===== src/rtl/alu_op_sequencer.sv =====
`default_nettype none
// ============================================================================
//  Module   : alu_op_sequencer
//  Purpose  : Control-side sequencer for the ALU datapath. Accepts one
//             R-format instruction per valid/ready handshake, decodes the
//             opcode and steps the bus controls through
//             Y load -> ALU op strobe + Zin -> Z writeback (RF or LO/HI).
//  Revision : 1.0  initial release
// ----------------------------------------------------------------------------
//  Ports
//    clk_i          rising-edge clock
//    clr_n_i        synchronous active-low reset
//    instr_valid_i  instr_i holds a valid instruction
//    instr_ready_o  sequencer idle and able to accept
//    instr_i        32-bit instruction word {op, ra, rb, rc, unused}
//    rf_rd_addr_o   register driven onto the bus
//    rf_rd_en_o     register file drives the bus
//    rf_wr_addr_o   destination register
//    rf_wr_en_o     write bus value into rf_wr_addr_o
//    y_in_o         load bus into Y
//    z_in_o         latch ALU result into ZLo/ZHi
//    zlo_out_o      ZLo drives the bus
//    zhi_out_o      ZHi drives the bus
//    lo_in_o        load bus into LO
//    hi_in_o        load bus into HI
//    alu_op_o       one-hot ALU operation strobe
//    done_o         one-cycle completion pulse
//    illegal_o      one-cycle unsupported-opcode pulse
// ============================================================================
module alu_op_sequencer #(
  parameter int OPCODE_W   = 5,
  parameter int REG_ADDR_W = 4,
  parameter int EXE_CYCLES = 1
) (
  input  logic                  clk_i,
  input  logic                  clr_n_i,
  input  logic                  instr_valid_i,
  output logic                  instr_ready_o,
  input  logic [31:0]           instr_i,
  output logic [REG_ADDR_W-1:0] rf_rd_addr_o,
  output logic                  rf_rd_en_o,
  output logic [REG_ADDR_W-1:0] rf_wr_addr_o,
  output logic                  rf_wr_en_o,
  output logic                  y_in_o,
  output logic                  z_in_o,
  output logic                  zlo_out_o,
  output logic                  zhi_out_o,
  output logic                  lo_in_o,
  output logic                  hi_in_o,
  output logic [12:0]           alu_op_o,
  output logic                  done_o,
  output logic                  illegal_o
);

  localparam int RA_MSB = 31 - OPCODE_W;
  localparam int RB_MSB = RA_MSB - REG_ADDR_W;
  localparam int RC_MSB = RB_MSB - REG_ADDR_W;
  localparam int LO_MSB = RC_MSB - REG_ADDR_W;

  localparam logic [3:0] EXE_LAST = 4'(EXE_CYCLES - 1);

  typedef enum logic [2:0] {
    S_IDLE = 3'd0,
    S_ERR  = 3'd1,
    S_LDY  = 3'd2,
    S_EXE  = 3'd3,
    S_WBLO = 3'd4,
    S_WBHI = 3'd5
  } state_t;

  // Opcode -> one-hot ALU strobe; all-zero means unsupported.
  function automatic logic [12:0] op_onehot(input logic [OPCODE_W-1:0] op);
    logic [12:0] oh;
    oh = '0;
    case (op)
      OPCODE_W'(5'b00101): oh[0]  = 1'b1; // AND
      OPCODE_W'(5'b00110): oh[1]  = 1'b1; // OR
      OPCODE_W'(5'b10001): oh[2]  = 1'b1; // NEG
      OPCODE_W'(5'b10010): oh[3]  = 1'b1; // NOT
      OPCODE_W'(5'b00100): oh[4]  = 1'b1; // SUB
      OPCODE_W'(5'b00011): oh[5]  = 1'b1; // ADD
      OPCODE_W'(5'b10000): oh[6]  = 1'b1; // MUL
      OPCODE_W'(5'b00111): oh[7]  = 1'b1; // ROR
      OPCODE_W'(5'b01000): oh[8]  = 1'b1; // ROL
      OPCODE_W'(5'b01111): oh[9]  = 1'b1; // DIV
      OPCODE_W'(5'b01001): oh[10] = 1'b1; // SHR
      OPCODE_W'(5'b01011): oh[11] = 1'b1; // SHL
      OPCODE_W'(5'b01010): oh[12] = 1'b1; // SHRA
      default:             oh     = '0;
    endcase
    return oh;
  endfunction

  state_t                state_q, state_d;
  logic [3:0]            cnt_q, cnt_d;
  logic [OPCODE_W-1:0]   opcode_q;
  logic [REG_ADDR_W-1:0] ra_q, rb_q, rc_q;

  logic [12:0] oh_in;
  logic [12:0] oh_q;
  logic        accept;
  logic        unary_q;
  logic        muldiv_q;
  logic        unused_instr_bits;

  assign unused_instr_bits = ^instr_i[LO_MSB:0];

  assign oh_in    = op_onehot(instr_i[31 -: OPCODE_W]);
  assign oh_q     = op_onehot(opcode_q);
  assign unary_q  = oh_q[2] | oh_q[3];
  assign muldiv_q = oh_q[6] | oh_q[9];
  assign accept   = instr_valid_i && (state_q == S_IDLE);

  always_ff @(posedge clk_i) begin
    if (!clr_n_i) begin
      state_q  <= S_IDLE;
      cnt_q    <= '0;
      opcode_q <= '0;
      ra_q     <= '0;
      rb_q     <= '0;
      rc_q     <= '0;
    end else begin
      state_q <= state_d;
      cnt_q   <= cnt_d;
      if (accept) begin
        opcode_q <= instr_i[31 -: OPCODE_W];
        ra_q     <= instr_i[RA_MSB -: REG_ADDR_W];
        rb_q     <= instr_i[RB_MSB -: REG_ADDR_W];
        rc_q     <= instr_i[RC_MSB -: REG_ADDR_W];
      end
    end
  end

  // Next state. Only the IDLE decision looks at the live instruction;
  // every output below is decoded from registered state alone.
  always_comb begin
    state_d = state_q;
    cnt_d   = cnt_q;
    case (state_q)
      S_IDLE: begin
        if (instr_valid_i) begin
          if (oh_in == '0)             state_d = S_ERR;
          else if (oh_in[2] | oh_in[3]) state_d = S_EXE;  // unary skips Y load
          else                         state_d = S_LDY;
        end
      end
      S_ERR:  state_d = S_IDLE;
      S_LDY:  state_d = S_EXE;
      S_EXE: begin
        if (cnt_q == EXE_LAST) begin
          cnt_d   = '0;
          state_d = S_WBLO;
        end else begin
          cnt_d = cnt_q + 4'd1;
        end
      end
      S_WBLO: state_d = muldiv_q ? S_WBHI : S_IDLE;
      S_WBHI: state_d = S_IDLE;
      default: state_d = S_IDLE;
    endcase
  end

  always_comb begin
    instr_ready_o = 1'b0;
    rf_rd_addr_o  = '0;
    rf_rd_en_o    = 1'b0;
    rf_wr_addr_o  = '0;
    rf_wr_en_o    = 1'b0;
    y_in_o        = 1'b0;
    z_in_o        = 1'b0;
    zlo_out_o     = 1'b0;
    zhi_out_o     = 1'b0;
    lo_in_o       = 1'b0;
    hi_in_o       = 1'b0;
    alu_op_o      = '0;
    done_o        = 1'b0;
    illegal_o     = 1'b0;
    case (state_q)
      S_IDLE: instr_ready_o = 1'b1;
      S_ERR:  illegal_o     = 1'b1;
      S_LDY: begin
        rf_rd_addr_o = rb_q;
        rf_rd_en_o   = 1'b1;
        y_in_o       = 1'b1;
      end
      S_EXE: begin
        // Binary ops put rc on the bus (Y already holds rb); unary ops use rb.
        rf_rd_addr_o = unary_q ? rb_q : rc_q;
        rf_rd_en_o   = 1'b1;
        alu_op_o     = oh_q;
        z_in_o       = 1'b1;
      end
      S_WBLO: begin
        zlo_out_o = 1'b1;
        if (muldiv_q) begin
          lo_in_o = 1'b1;
        end else begin
          rf_wr_addr_o = ra_q;
          rf_wr_en_o   = 1'b1;
          done_o       = 1'b1;
        end
      end
      S_WBHI: begin
        zhi_out_o = 1'b1;
        hi_in_o   = 1'b1;
        done_o    = 1'b1;
      end
      default: ;
    endcase
  end

endmodule
`default_nettype wire

===== config.mk =====
export PLATFORM = ihp-sg13g2
export DESIGN_NAME = alu_op_sequencer
export DESIGN_NICKNAME = d
export VERILOG_FILES = /design/src/rtl/alu_op_sequencer.sv
export SDC_FILE = /design/constraint.sdc
export NUM_CORES = 1
export LEC_CHECK = 0
export ABC_AREA = 1
export BUFFER_PORTS_ARGS = -buffer_cell sg13g2_buf_1
export CELL_PAD_IN_SITES_DETAIL_PLACEMENT = 1
export CELL_PAD_IN_SITES_GLOBAL_PLACEMENT = 1
export CORE_MARGIN = 20
export CORE_UTILIZATION = 39
export CTS_BUF_LIST = sg13g2_buf_16
export DETAILED_ROUTE_END_ITERATION = 10
export GPL_TIMING_DRIVEN = 0
export PLACE_DENSITY = 0.93
export SLEW_MARGIN = 0
export SYNTH_ARGS = -nofsm -noshare
export SYNTH_HDL_FRONTEND = slang
export SYNTH_SLANG_ARGS = --single-unit

===== constraint.sdc =====
create_clock -name clk_i -period 1.25 [get_ports clk_i]
set_input_delay 0.125 -clock clk_i [delete_from_list [all_inputs] [get_ports clk_i]]
set_output_delay 0.125 -clock clk_i [all_outputs]
set_load 0.05 [all_outputs]

==> results of run 1 <==
==> worst max-delay path: stages, from the launching register on <==
cell,delay (ns)
dfrbpq_2,0.23
inv_4,0.07
nand4_1,0.19
buf_1,0.13
a21oi_2,0.09
buf_1,0.23
==> how the worst max path moves through the flow <==
stage	start	end	slack (ns)	depth (start not counted)
3_5_place_dp	state_q[1]	rf_rd_addr_o[0]	-0.05	7
3_3_place_gp	state_q[1]	rf_rd_addr_o[1]	-0.002	7
4_1_cts	opcode_q[3]	rf_rd_addr_o[0]	-0.009	8
5_1_grt	opcode_q[0]	lo_in_o	-0.03	5
6_report	opcode_q[0]	lo_in_o	0.04	5
2_1_floorplan	state_q[1]	alu_op_o[0]	-0.12	6
==> cell families (layout without fill, tap and decap cells) <==
logic type / after synthesis / in the layout / synth area share, %
AO/OA/AOI/OAI: 40 / 40 / 14.6
XOR/XNOR: 1 / 1 / 0.575
buffers and inverters: 37 / 116 / 9.48
flip-flops: 24 / 24 / 46.6
other: 1 / 24 / 0.287
AND/OR/NAND/NOR: 84 / 84 / 28.5
==> cells in the final DEF, fill, tap and decap left out, drive strengths merged <==
master,synthesis,routed
buf,6,85
nand4,1,1
nor4,6,6
nand3,4,4
or2,1,1
nor3,11,11
nand2b,3,3
xnor2,1,1
nor2,21,21
a21oi,22,22
nand2,35,35
dfrbpq,24,24
tiehi,1,24
nor2b,2,2
inv,31,31
o21ai,18,18
==> timing repair <==
item	in CTS	in global routing
cloned	0	0
setup buffers	5	14
pin swaps	2	9
endpoints found under the setup margin	21	33
gates resized for setup	24	24
==> cell usage after synthesis, drive strengths merged (2+ instances only) <==
master / count
nand3: 4
nor3: 11
buf: 6
nand2b: 3
o21ai: 18
inv: 31
nor2b: 2
nor2: 21
a21oi: 22
dfrbpq: 24
nand2: 35
nor4: 6
==> per-layer routing <==
metal / wire [µm] / up-vias / share of wire, % / track usage, %
Metal4: 8 / 0 / 0.12 / 0
Metal3: 2760 / 6 / 40 / 9.32
Metal5: 0 / - / 0 / 0
Metal2: 4120 / 632 / 60 / 17.2
Metal1: - / 807 / - / -
==> layout make-up <==
class / count / area share (%)
repair buffers: 74 / 17.8
flip-flops and latches: 24 / 31.8
plain buffers: 6 / 1.60
tie cells: 24 / 4.67
clock buffers: 5 / 6.08
inverters: 31 / 5.01
multi-input cells: 125 / 33.1
==> power groups by stage <==
stage          sequential, µW  clock (µW)  combinational, µW
5_1_grt                  1240         847                528
6_report                 1230         813                476
2_1_floorplan            1210           0                289
3_3_place_gp             1220           0                379
4_1_cts                  1220         815                420
3_5_place_dp             1220           0                402
==> flip-flops by register name, indices dropped and copies added (netlist names) <==
register,flops
ra_q,4
rb_q,4
state_q,3
rc_q,4
opcode_q,5
cnt_q,4
==> metrics by stage <==
step / instances / TNS, ns / area [µm²] / setup WS (ns)
after CTS: 275 / -0.00924 / 3540 / -0.00924
final: 289 / 0 / 3730 / 0.0420
after floorplan: 210 / -1.05 / 2770 / -0.116
after detailed placement: 265 / -0.130 / 3170 / -0.0479
after global placement: 260 / -0.00209 / 3140 / -0.00209
after global routing: 289 / -0.131 / 3730 / -0.0273
==> flow_summary.json, run 1 <==
{
  "outcome": "completed",
  "synth-seq-cells": 24,
  "maxCapViolCount": 0,
  "die_area_mm2": 0.0145,
  "synth_warnings": 1,
  "multi_input_area_mm2": 0.00123,
  "fmaxAchievable_mhz": 828,
  "n_tap_cell": 0,
  "r2r_end": "opcode_q[0]",
  "synth_top_area_cell": "dfrbpq_1",
  "final-hold-violation-count": 0,
  "worstSetupStartpointType": "flop",
  "grt_max_degree": 9,
  "grt_first_pass_wirelength_mm": 9.84,
  "irDropWorstVdd_uv": 10100,
  "reg2reg_depth": 6,
  "fp.coreArea_mm2": 0.00606,
  "combPwrFrac_pct": 18.9,
  "regArea_mm2": 0.00119,
  "hold_path.class": "in -> reg",
  "r2r_slack_ns": 0.09,
  "boundaryPins": 67,
  "p_total_uw": 2520,
  "cts.sinks": 24,
  "numCtsBuffers": 5,
  "ant_nets": 0,
  "dr.pass1.iters": 4,
  "crit_type": "reg -> out",
  "cts_hold_buffers": 0,
  "clock_latency_ns": 0.13,
  "clkPwrFrac_pct": 32.3,
  "grt_pass1_vias": 1510,
  "rr_startpoint": "state_q[0]",
  "first_iter_violations": 58,
  "whs_ns": 0.184,
  "ys_top_cells_by_area": "dfrbpq_1, nand2_1, a21oi_1, o21ai_1, inv_1",
  "cts_buffer_depth": 2,
  "internal_power_uw": 1910,
  "grt_usage_pct": 6.37,
  "fin_worst_skew_ns": 0.00106,
  "worstPathArrival_ns": 1.08,
  "p_per_area_mw_per_mm2": 674,
  "port_buffers": 50,
  "die_height_um": 120,
  "tightest_slew_ns": 0.232,
  "worstHoldPathCells": 3,
  "finalCriticalPeriod_ns": 1.21,
  "die_w_um": 120,
  "yosysUniqueCellTypes": 24,
  "dpl.hpwl_mm": 5.07,
  "drc": 0,
  "ys.flop_type": "dfrbpq_1",
  "grt_overflow": 0,
  "area_delta_synth_final_pct": 47.8,
  "hp-start": "clr_n_i",
  "fillCellCount": 450,
  "drive_gt1_share_pct": 23.9,
  "cts.reportedPaths.clkPinSlew_ns": 0.02,
  "fin_util_pct": 61.6,
  "vias_per_cell": 5.00,
  "critPathCaptureType": "primary output",
  "syn_area_per_cell_um2": 13.5,
  "hold_end": "ra_q[2]",
  "cts_tree": "built",
  "postSynthCellCount": 187,
  "antenna_found_initial": 0,
  "diodes": 0,
  "vias": 1445,
  "p_sw_share_pct": 24.0,
  "setup_violations": 0,
  "required_ns": 1.12,
  "power_frac_seq_pct": 48.8,
  "htree_num_levels": 2,
  "routed_wl_mm": 6.88,
  "p_sw_uw": 603,
  "cts_root_buffer": "buf_16",
  "fin_crit_sh_pct": 96.6,
  "p_leak_uw": 0.134,
  "synth.top_cell.area_share_pct": 46.6,
  "relSlewSlack_pct": 90.7,
  "slew_violations": 0,
  "syn-cell-area_mm2": 0.00253,
  "rsz0062_at_grt": "yes",
  "start_util_pct": 41.7,
  "gp_congestion": 0.504,
  "wl_per_cell_um": 23.8,
  "crit_path_max_fanout": 6,
  "num_rows": 20,
  "drv_fanout": 0,
  "fin_nets": 326,
  "ys_seq_area_share_pct": 46.6
}
(Power assumes the default switching activity.)
==> run 2, diff against run 1 <==
--- a/config.mk
+++ b/config.mk
@@ -9,12 +9,13 @@
 export BUFFER_PORTS_ARGS = -buffer_cell sg13g2_buf_1
 export CELL_PAD_IN_SITES_DETAIL_PLACEMENT = 1
 export CELL_PAD_IN_SITES_GLOBAL_PLACEMENT = 1
+export CORE_ASPECT_RATIO = 0.75
 export CORE_MARGIN = 20
-export CORE_UTILIZATION = 39
+export CORE_UTILIZATION = 36
 export CTS_BUF_LIST = sg13g2_buf_16
 export DETAILED_ROUTE_END_ITERATION = 10
 export GPL_TIMING_DRIVEN = 0
-export PLACE_DENSITY = 0.93
+export PLACE_DENSITY = 0.87
 export SLEW_MARGIN = 0
 export SYNTH_ARGS = -nofsm -noshare
 export SYNTH_HDL_FRONTEND = slang
==> constraint.sdc (replaced) <==
create_clock -name clk_i -period 1.3 [get_ports clk_i]
set_input_delay 0.13 -clock clk_i [delete_from_list [all_inputs] [get_ports clk_i]]
set_output_delay 0.13 -clock clk_i [all_outputs]
set_load 0.05 [all_outputs]
==> run 2 against run 1 <==
- critical path depth rose by 2
- cell area fell by 4.0%
- via count did not move
- first-iteration DRC count fell by 28%
- combinational power fell by 11%
- non-clock buffer count fell by 10
- sequential power fell by 4%
- largest power group unchanged
==> flow_summary.json, run 2 (same netlist as run 1, synthesis figures left out) <==
{
  "dr.pass1.iters": 4,
  "gp_congestion": 0.519,
  "num_rows": 18,
  "layout_common_cells": "buf_1, nand2_1, inv_1",
  "fillCellCount": 485,
  "port_buffers": 50,
  "drv_fanout": 0,
  "final_cells": 279,
  "diodes": 0,
  "vias_per_cell": 5.18,
  "worstSetupStartpointType": "flop",
  "final-hold-violation-count": 0,
  "vias": 1445,
  "p_sw_share_pct": 23.6,
  "grt_max_degree": 9,
  "worstPathArrival_ns": 1.07,
  "worstPathCellList": "inv_2 -> nor3_2 -> nand2b_1 -> nand3_1 -> buf_1 -> nand2b_1 -> buf_2",
  "first_iter_violations": 42,
  "wl_per_cell_um": 23.6,
  "irDropWorstVdd_uv": 3900,
  "n_tap_cell": 0,
  "die_w_um": 137,
  "worst_path_largest_cell_delay_ns": 0.23,
  "power_frac_seq_pct": 49.5,
  "crit_type": "reg -> out",
  "largest_reg_flops": 5,
  "cts.reportedPaths.clkPinSlew_ns": 0.02,
  "cts_root_buffer": "buf_16",
  "htree_num_levels": 2,
  "crit_path_max_fanout": 6,
  "place_inst": 265,
  "p_sw_uw": 562,
  "routed_wl_mm": 6.59,
  "grt_first_pass_wirelength_mm": 10.0,
  "critPathSlowestCell": "dfrbpq_2",
  "area_delta_synth_final_pct": 41.9,
  "setup_violations": 0,
  "relSlewSlack_pct": 90.2,
  "drive_gt1_share_pct": 21.9,
  "hold_path.class": "in -> reg",
  "clkPwrFrac_pct": 32.8,
  "maxCapViolCount": 0,
  "fin_worst_skew_ns": 0.00133,
  "finalCriticalPeriod_ns": 1.20,
  "cts.sinks": 24,
  "combPwrFrac_pct": 17.7,
  "fmaxAchievable_mhz": 832,
  "internal_power_uw": 1820,
  "boundaryPins": 67,
  "die_height_um": 113,
  "antenna_found_initial": 0,
  "grt_usage_pct": 5.98,
  "cts_buffer_depth": 2,
  "grt_pass1_vias": 1566,
  "p_leak_uw": 0.177,
  "ant_nets": 0,
  "tns_ns": 0,
  "top_register": "opcode_q",
  "required_ns": 1.17,
  "p_per_area_mw_per_mm2": 664,
  "critPathCaptureType": "primary output",
  "slew_violations": 0,
  "start_util_pct": 38.5,
  "die_area_mm2": 0.0154,
  "crit_buf_inv": 3,
  "numCtsBuffers": 5,
  "fin_crit_sh_pct": 92.5,
  "drc": 0,
  "fp.coreArea_mm2": 0.00656,
  "rsz0062_at_grt": "yes",
  "layout_commonest_cell": "buf_1",
  "dpl.hpwl_mm": 5.33,
  "cts_tree": "built",
  "clock_latency_ns": 0.13,
  "fin_nets": 316,
  "outcome": "completed",
  "tightest_slew_ns": 0.247,
  "crit_top_cell": "nand2b_1",
  "cp_top_family": "simple AND/OR/NAND/NOR gates",
  "grt_overflow": 0
}
run 2: cell count changes in the layout (fill, tap and decap cells not counted), sizes merged:
cell	before	now
buf	85	75
run 2: metrics by stage:
step,hold slack (ns),power [µW],cell area [µm²],utilization [%],worst slack (ns)
floorplan,0.266,1440,2770,-,-0.0707
detailed placement,0.279,1560,3170,48.3,-0.0189
finish,0.196,2380,3580,54.6,0.0978
global route,0.209,2470,3580,54.6,-0.00774
global placement,0.277,1540,3140,47.8,0.0130
CTS,0.194,2370,3490,53.2,0.00438
run 2: layer usage:
layer	track usage (%)	wire (µm)	vias to the layer above
Metal1	-	-	780
Metal2	14.5	3280	647
Metal3	9.93	3210	18
Metal4	0	101	0
Metal5	0	0	-
run 2: what timing repair did:
| item | in CTS | in global routing |
|---|---|---|
| setup endpoints to repair | 17 | 26 |
| setup buffers | 4 | 5 |
| gates cloned | 0 | 0 |
| hold buffers | 0 | 0 |
| resized for setup | 18 | 13 |
| pin swaps | 1 | 8 |
run 2: path summary, 6_finish.rpt:
kind / start / endpoint / slack [ns] / depth (start not counted)
setup reg to reg: state_q[0] / opcode_q[0] / 0.11 / 6
hold / removal: clr_n_i / ra_q[0] / 0.20 / 3
setup / recovery: opcode_q[0] / done_o / 0.1 / 7
hold reg to reg: rb_q[3] / rb_q[3] / 0.29 / 2
run 2: final cells by class:
type	instances	area, µm²	area share (%)
Buffer	6	59.9	1.67
Multi-Input combinational cell	125	1220	34.1
Tie cell	24	174	4.86
Inverter	31	180	5.01
Sequential cell	24	1180	33.0
Timing Repair Buffer	64	537	15.0
Clock buffer	5	227	6.33
run 2: power by group through the flow:
| stage | clock network (µW) | registers, µW | logic (µW) |
|---|---|---|---|
| 6_report | 779 | 1180 | 422 |
| 5_1_grt | 817 | 1190 | 468 |
| 4_1_cts | 792 | 1170 | 401 |
| 3_5_place_dp | 0 | 1180 | 387 |
| 3_3_place_gp | 0 | 1170 | 367 |
| 2_1_floorplan | 0 | 1170 | 278 |
run 2: worst reg2reg max path, stage by stage (launching register included):
cell      delay, ns
dfrbpq_1       0.22
nor3_2         0.19
nand2_2        0.19
buf_4          0.13
buf_1          0.15
o21ai_1        0.13
a21oi_1        0.05
==> run 3, diff against run 2 <==
--- a/config.mk
+++ b/config.mk
@@ -5,17 +5,16 @@
 export SDC_FILE = /design/constraint.sdc
 export NUM_CORES = 1
 export LEC_CHECK = 0
-export ABC_AREA = 1
 export BUFFER_PORTS_ARGS = -buffer_cell sg13g2_buf_1
 export CELL_PAD_IN_SITES_DETAIL_PLACEMENT = 1
 export CELL_PAD_IN_SITES_GLOBAL_PLACEMENT = 1
 export CORE_ASPECT_RATIO = 0.75
 export CORE_MARGIN = 20
-export CORE_UTILIZATION = 36
+export CORE_UTILIZATION = 38
 export CTS_BUF_LIST = sg13g2_buf_16
 export DETAILED_ROUTE_END_ITERATION = 10
 export GPL_TIMING_DRIVEN = 0
-export PLACE_DENSITY = 0.87
+export PLACE_DENSITY = 0.88
 export SLEW_MARGIN = 0
 export SYNTH_ARGS = -nofsm -noshare
 export SYNTH_HDL_FRONTEND = slang
==> run 3 against run 2 <==
- flip-flop and latch count unchanged
- critical path depth down 1
- non-clock buffer count up 6
- clock skew up 0.00054 ns
- cell area up 6.5%
- synthesized cell count down 14%
- combinational power down 3%
- register-to-register slack about the same
==> flow_summary.json, run 3 <==
{
  "outcome": "completed",
  "relSlewSlack_pct": 86.8,
  "setup_violations": 0,
  "maxCapViolCount": 0,
  "synth_comb_area_leader": "simple AND/OR/NAND/NOR gates",
  "numCtsBuffers": 5,
  "finalCriticalPeriod_ns": 1.26,
  "grt_first_pass_wirelength_mm": 9.83,
  "worstSetupStartpointType": "flop",
  "synthSimpleGateAreaFrac_pct": 29.3,
  "htree_num_levels": 2,
  "first_iter_violations": 73,
  "grt_overflow": 0,
  "syn_area_per_cell_um2": 16.3,
  "largest_reg_flops": 5,
  "cts_tree": "built",
  "hold_end": "cnt_q[0]",
  "synth_compound_area_share_pct": 4.14,
  "cts_root_buffer": "buf_16",
  "dpl-instance-area_mm2": 0.00327,
  "area_delta_synth_final_pct": 45.0,
  "worstHoldPathCells": 2,
  "grt_pass1_vias": 1436,
  "die_w_um": 136,
  "grt_max_degree": 9,
  "drive_gt1_share_pct": 21.9,
  "grt_usage_pct": 6.07,
  "p_total_uw": 2320,
  "hold_path.class": "in -> reg",
  "layout_common_cells": "buf_1, and2_1, tiehi",
  "r2r_slack_ns": 0.10,
  "postSynthCellCount": 161,
  "multi_input_area_mm2": 0.00140,
  "reg2reg_depth": 7,
  "dpl.hpwl_mm": 4.92,
  "cts.sinks": 24,
  "n_tap_cell": 0,
  "synth_common_cells": "and2_1, dfrbpq_1, mux2_1",
  "antenna_found_initial": 0,
  "regArea_mm2": 0.00118,
  "crit_path_max_fanout": 5,
  "slew_violations": 0,
  "boundaryPins": 67,
  "ys_top_cells_by_area": "dfrbpq_1, mux2_1, and2_1, nor2b_1, a21oi_1",
  "tightest_slew_ns": 0.332,
  "synth.most_common_cell": "and2_1",
  "final_cell_area_mm2": 0.00382,
  "wl_metal2_mm": 3.51,
  "whs_ns": 0.195,
  "irDropWorstVdd_uv": 6800,
  "vias": 1311,
  "port_buffers": 51,
  "num_rows": 18,
  "die_area_mm2": 0.0152,
  "gp_congestion": 0.540,
  "ant_nets": 0,
  "p_per_area_mw_per_mm2": 608,
  "synth.top_cell.area_share_pct": 44.7,
  "routed_wl_mm": 6.50,
  "crit_type": "reg -> out",
  "fillCellCount": 451,
  "synth_warnings": 1,
  "drv_fanout": 0,
  "start_util_pct": 40.5,
  "yosysUniqueCellTypes": 30,
  "fin_nets": 294,
  "final_cells": 260,
  "rr_startpoint": "state_q[2]",
  "fin_worst_skew_ns": 0.00186,
  "synthMuxAreaShare_pct": 14.5,
  "wl_metal3_mm": 2.96,
  "wl_metal4_um": 28,
  "worstPathArrival_ns": 1.13,
  "cts_hold_buffers": 0,
  "p_leak_uw": 0.168,
  "drc": 0,
  "clock_latency_ns": 0.14,
  "dr.pass1.iters": 4,
  "vias_per_cell": 5.04,
  "synth-seq-cells": 24,
  "cts_buffer_depth": 2,
  "fin_crit_sh_pct": 96.6,
  "critPathCaptureType": "primary output",
  "wl_per_cell_um": 25.0,
  "die_height_um": 112,
  "ys_seq_area_share_pct": 44.7,
  "ys.flop_type": "dfrbpq_1",
  "top_register": "opcode_q",
  "fin_util_pct": 58.7,
  "synth_xor_area_share_pct": 2.21,
  "final-hold-violation-count": 0,
  "diodes": 0,
  "fp.coreArea_mm2": 0.00650,
  "required_ns": 1.17,
  "synth_top_area_cell": "dfrbpq_1",
  "fmaxAchievable_mhz": 796,
  "layout_commonest_cell": "buf_1",
  "syn-cell-area_mm2": 0.00263,
  "r2r_end": "opcode_q[4]",
  "cts.reportedPaths.clkPinSlew_ns": 0.02,
  "hp-start": "clr_n_i",
  "place_inst": 240
}
run 3: report_power, final:
part / switching, µW / internal, µW
Sequential: 36.2 / 1080
Clock: 228 / 567
Combinational: 213 / 195
run 3: timing repair:
item                                    in CTS  in global routing
pin swaps                                    2                  8
gates resized for setup                     34                 20
setup buffers                                3                 12
endpoints found under the setup margin      25                 30
run 3: critical path, stage by stage (launching register included):
cell and delay, ns:
dfrbpq_2 0.20, nor2b_2 0.14, nand2_2 0.13, nor2_2 0.10, nand2b_2 0.09, nor4_2 0.19, buf_8 0.13
run 3: layer usage:
layer / part of all wire (%) / vias to the layer above / GRT usage, %
Metal1: - / 731 / -
Metal2: 54 / 574 / 15.0
Metal3: 46 / 6 / 9.78
Metal4: 0.43 / 0 / 0.0930
Metal5: 0 / - / 0
run 3: layout make-up:
class,instances,area share [%]
tie cells,24,4.56
clock buffers,5,5.94
multi-input cells,121,36.7
inverters,7,1.19
clock inverters,3,0.428
repair buffers,71,18.5
plain buffers,5,1.57
flip-flops and latches,24,31.1
run 3: worst max-delay path by stage:
stage                startpoint               to  slack (ns)  cells after the start
floorplan            state_q[1]      alu_op_o[2]       -0.18                      3
global placement     state_q[1]      alu_op_o[5]       -0.05                      6
detailed placement  opcode_q[0]  rf_rd_addr_o[1]       -0.10                      8
CTS                 opcode_q[0]  rf_rd_addr_o[1]       -0.01                      8
global route         state_q[1]      alu_op_o[0]       -0.03                      6
finish               state_q[1]      alu_op_o[0]        0.04                      6
run 3: through the flow:
stage	worst slack, ns	TNS (ns)
2_1_floorplan	-0.176	-0.969
3_3_place_gp	-0.0523	-0.131
3_5_place_dp	-0.102	-0.688
4_1_cts	-0.0110	-0.0110
5_1_grt	-0.0329	-0.0907
6_report	0.0437	0
run 3: cells by family (layout without fill, tap and decap cells):
family	count (synthesis)	count (layout)
simple gates	84	84
other cells	1	24
flops	24	24
xor+xnor	4	4
buf+inv	15	91
mux	21	21
compound gates	12	12
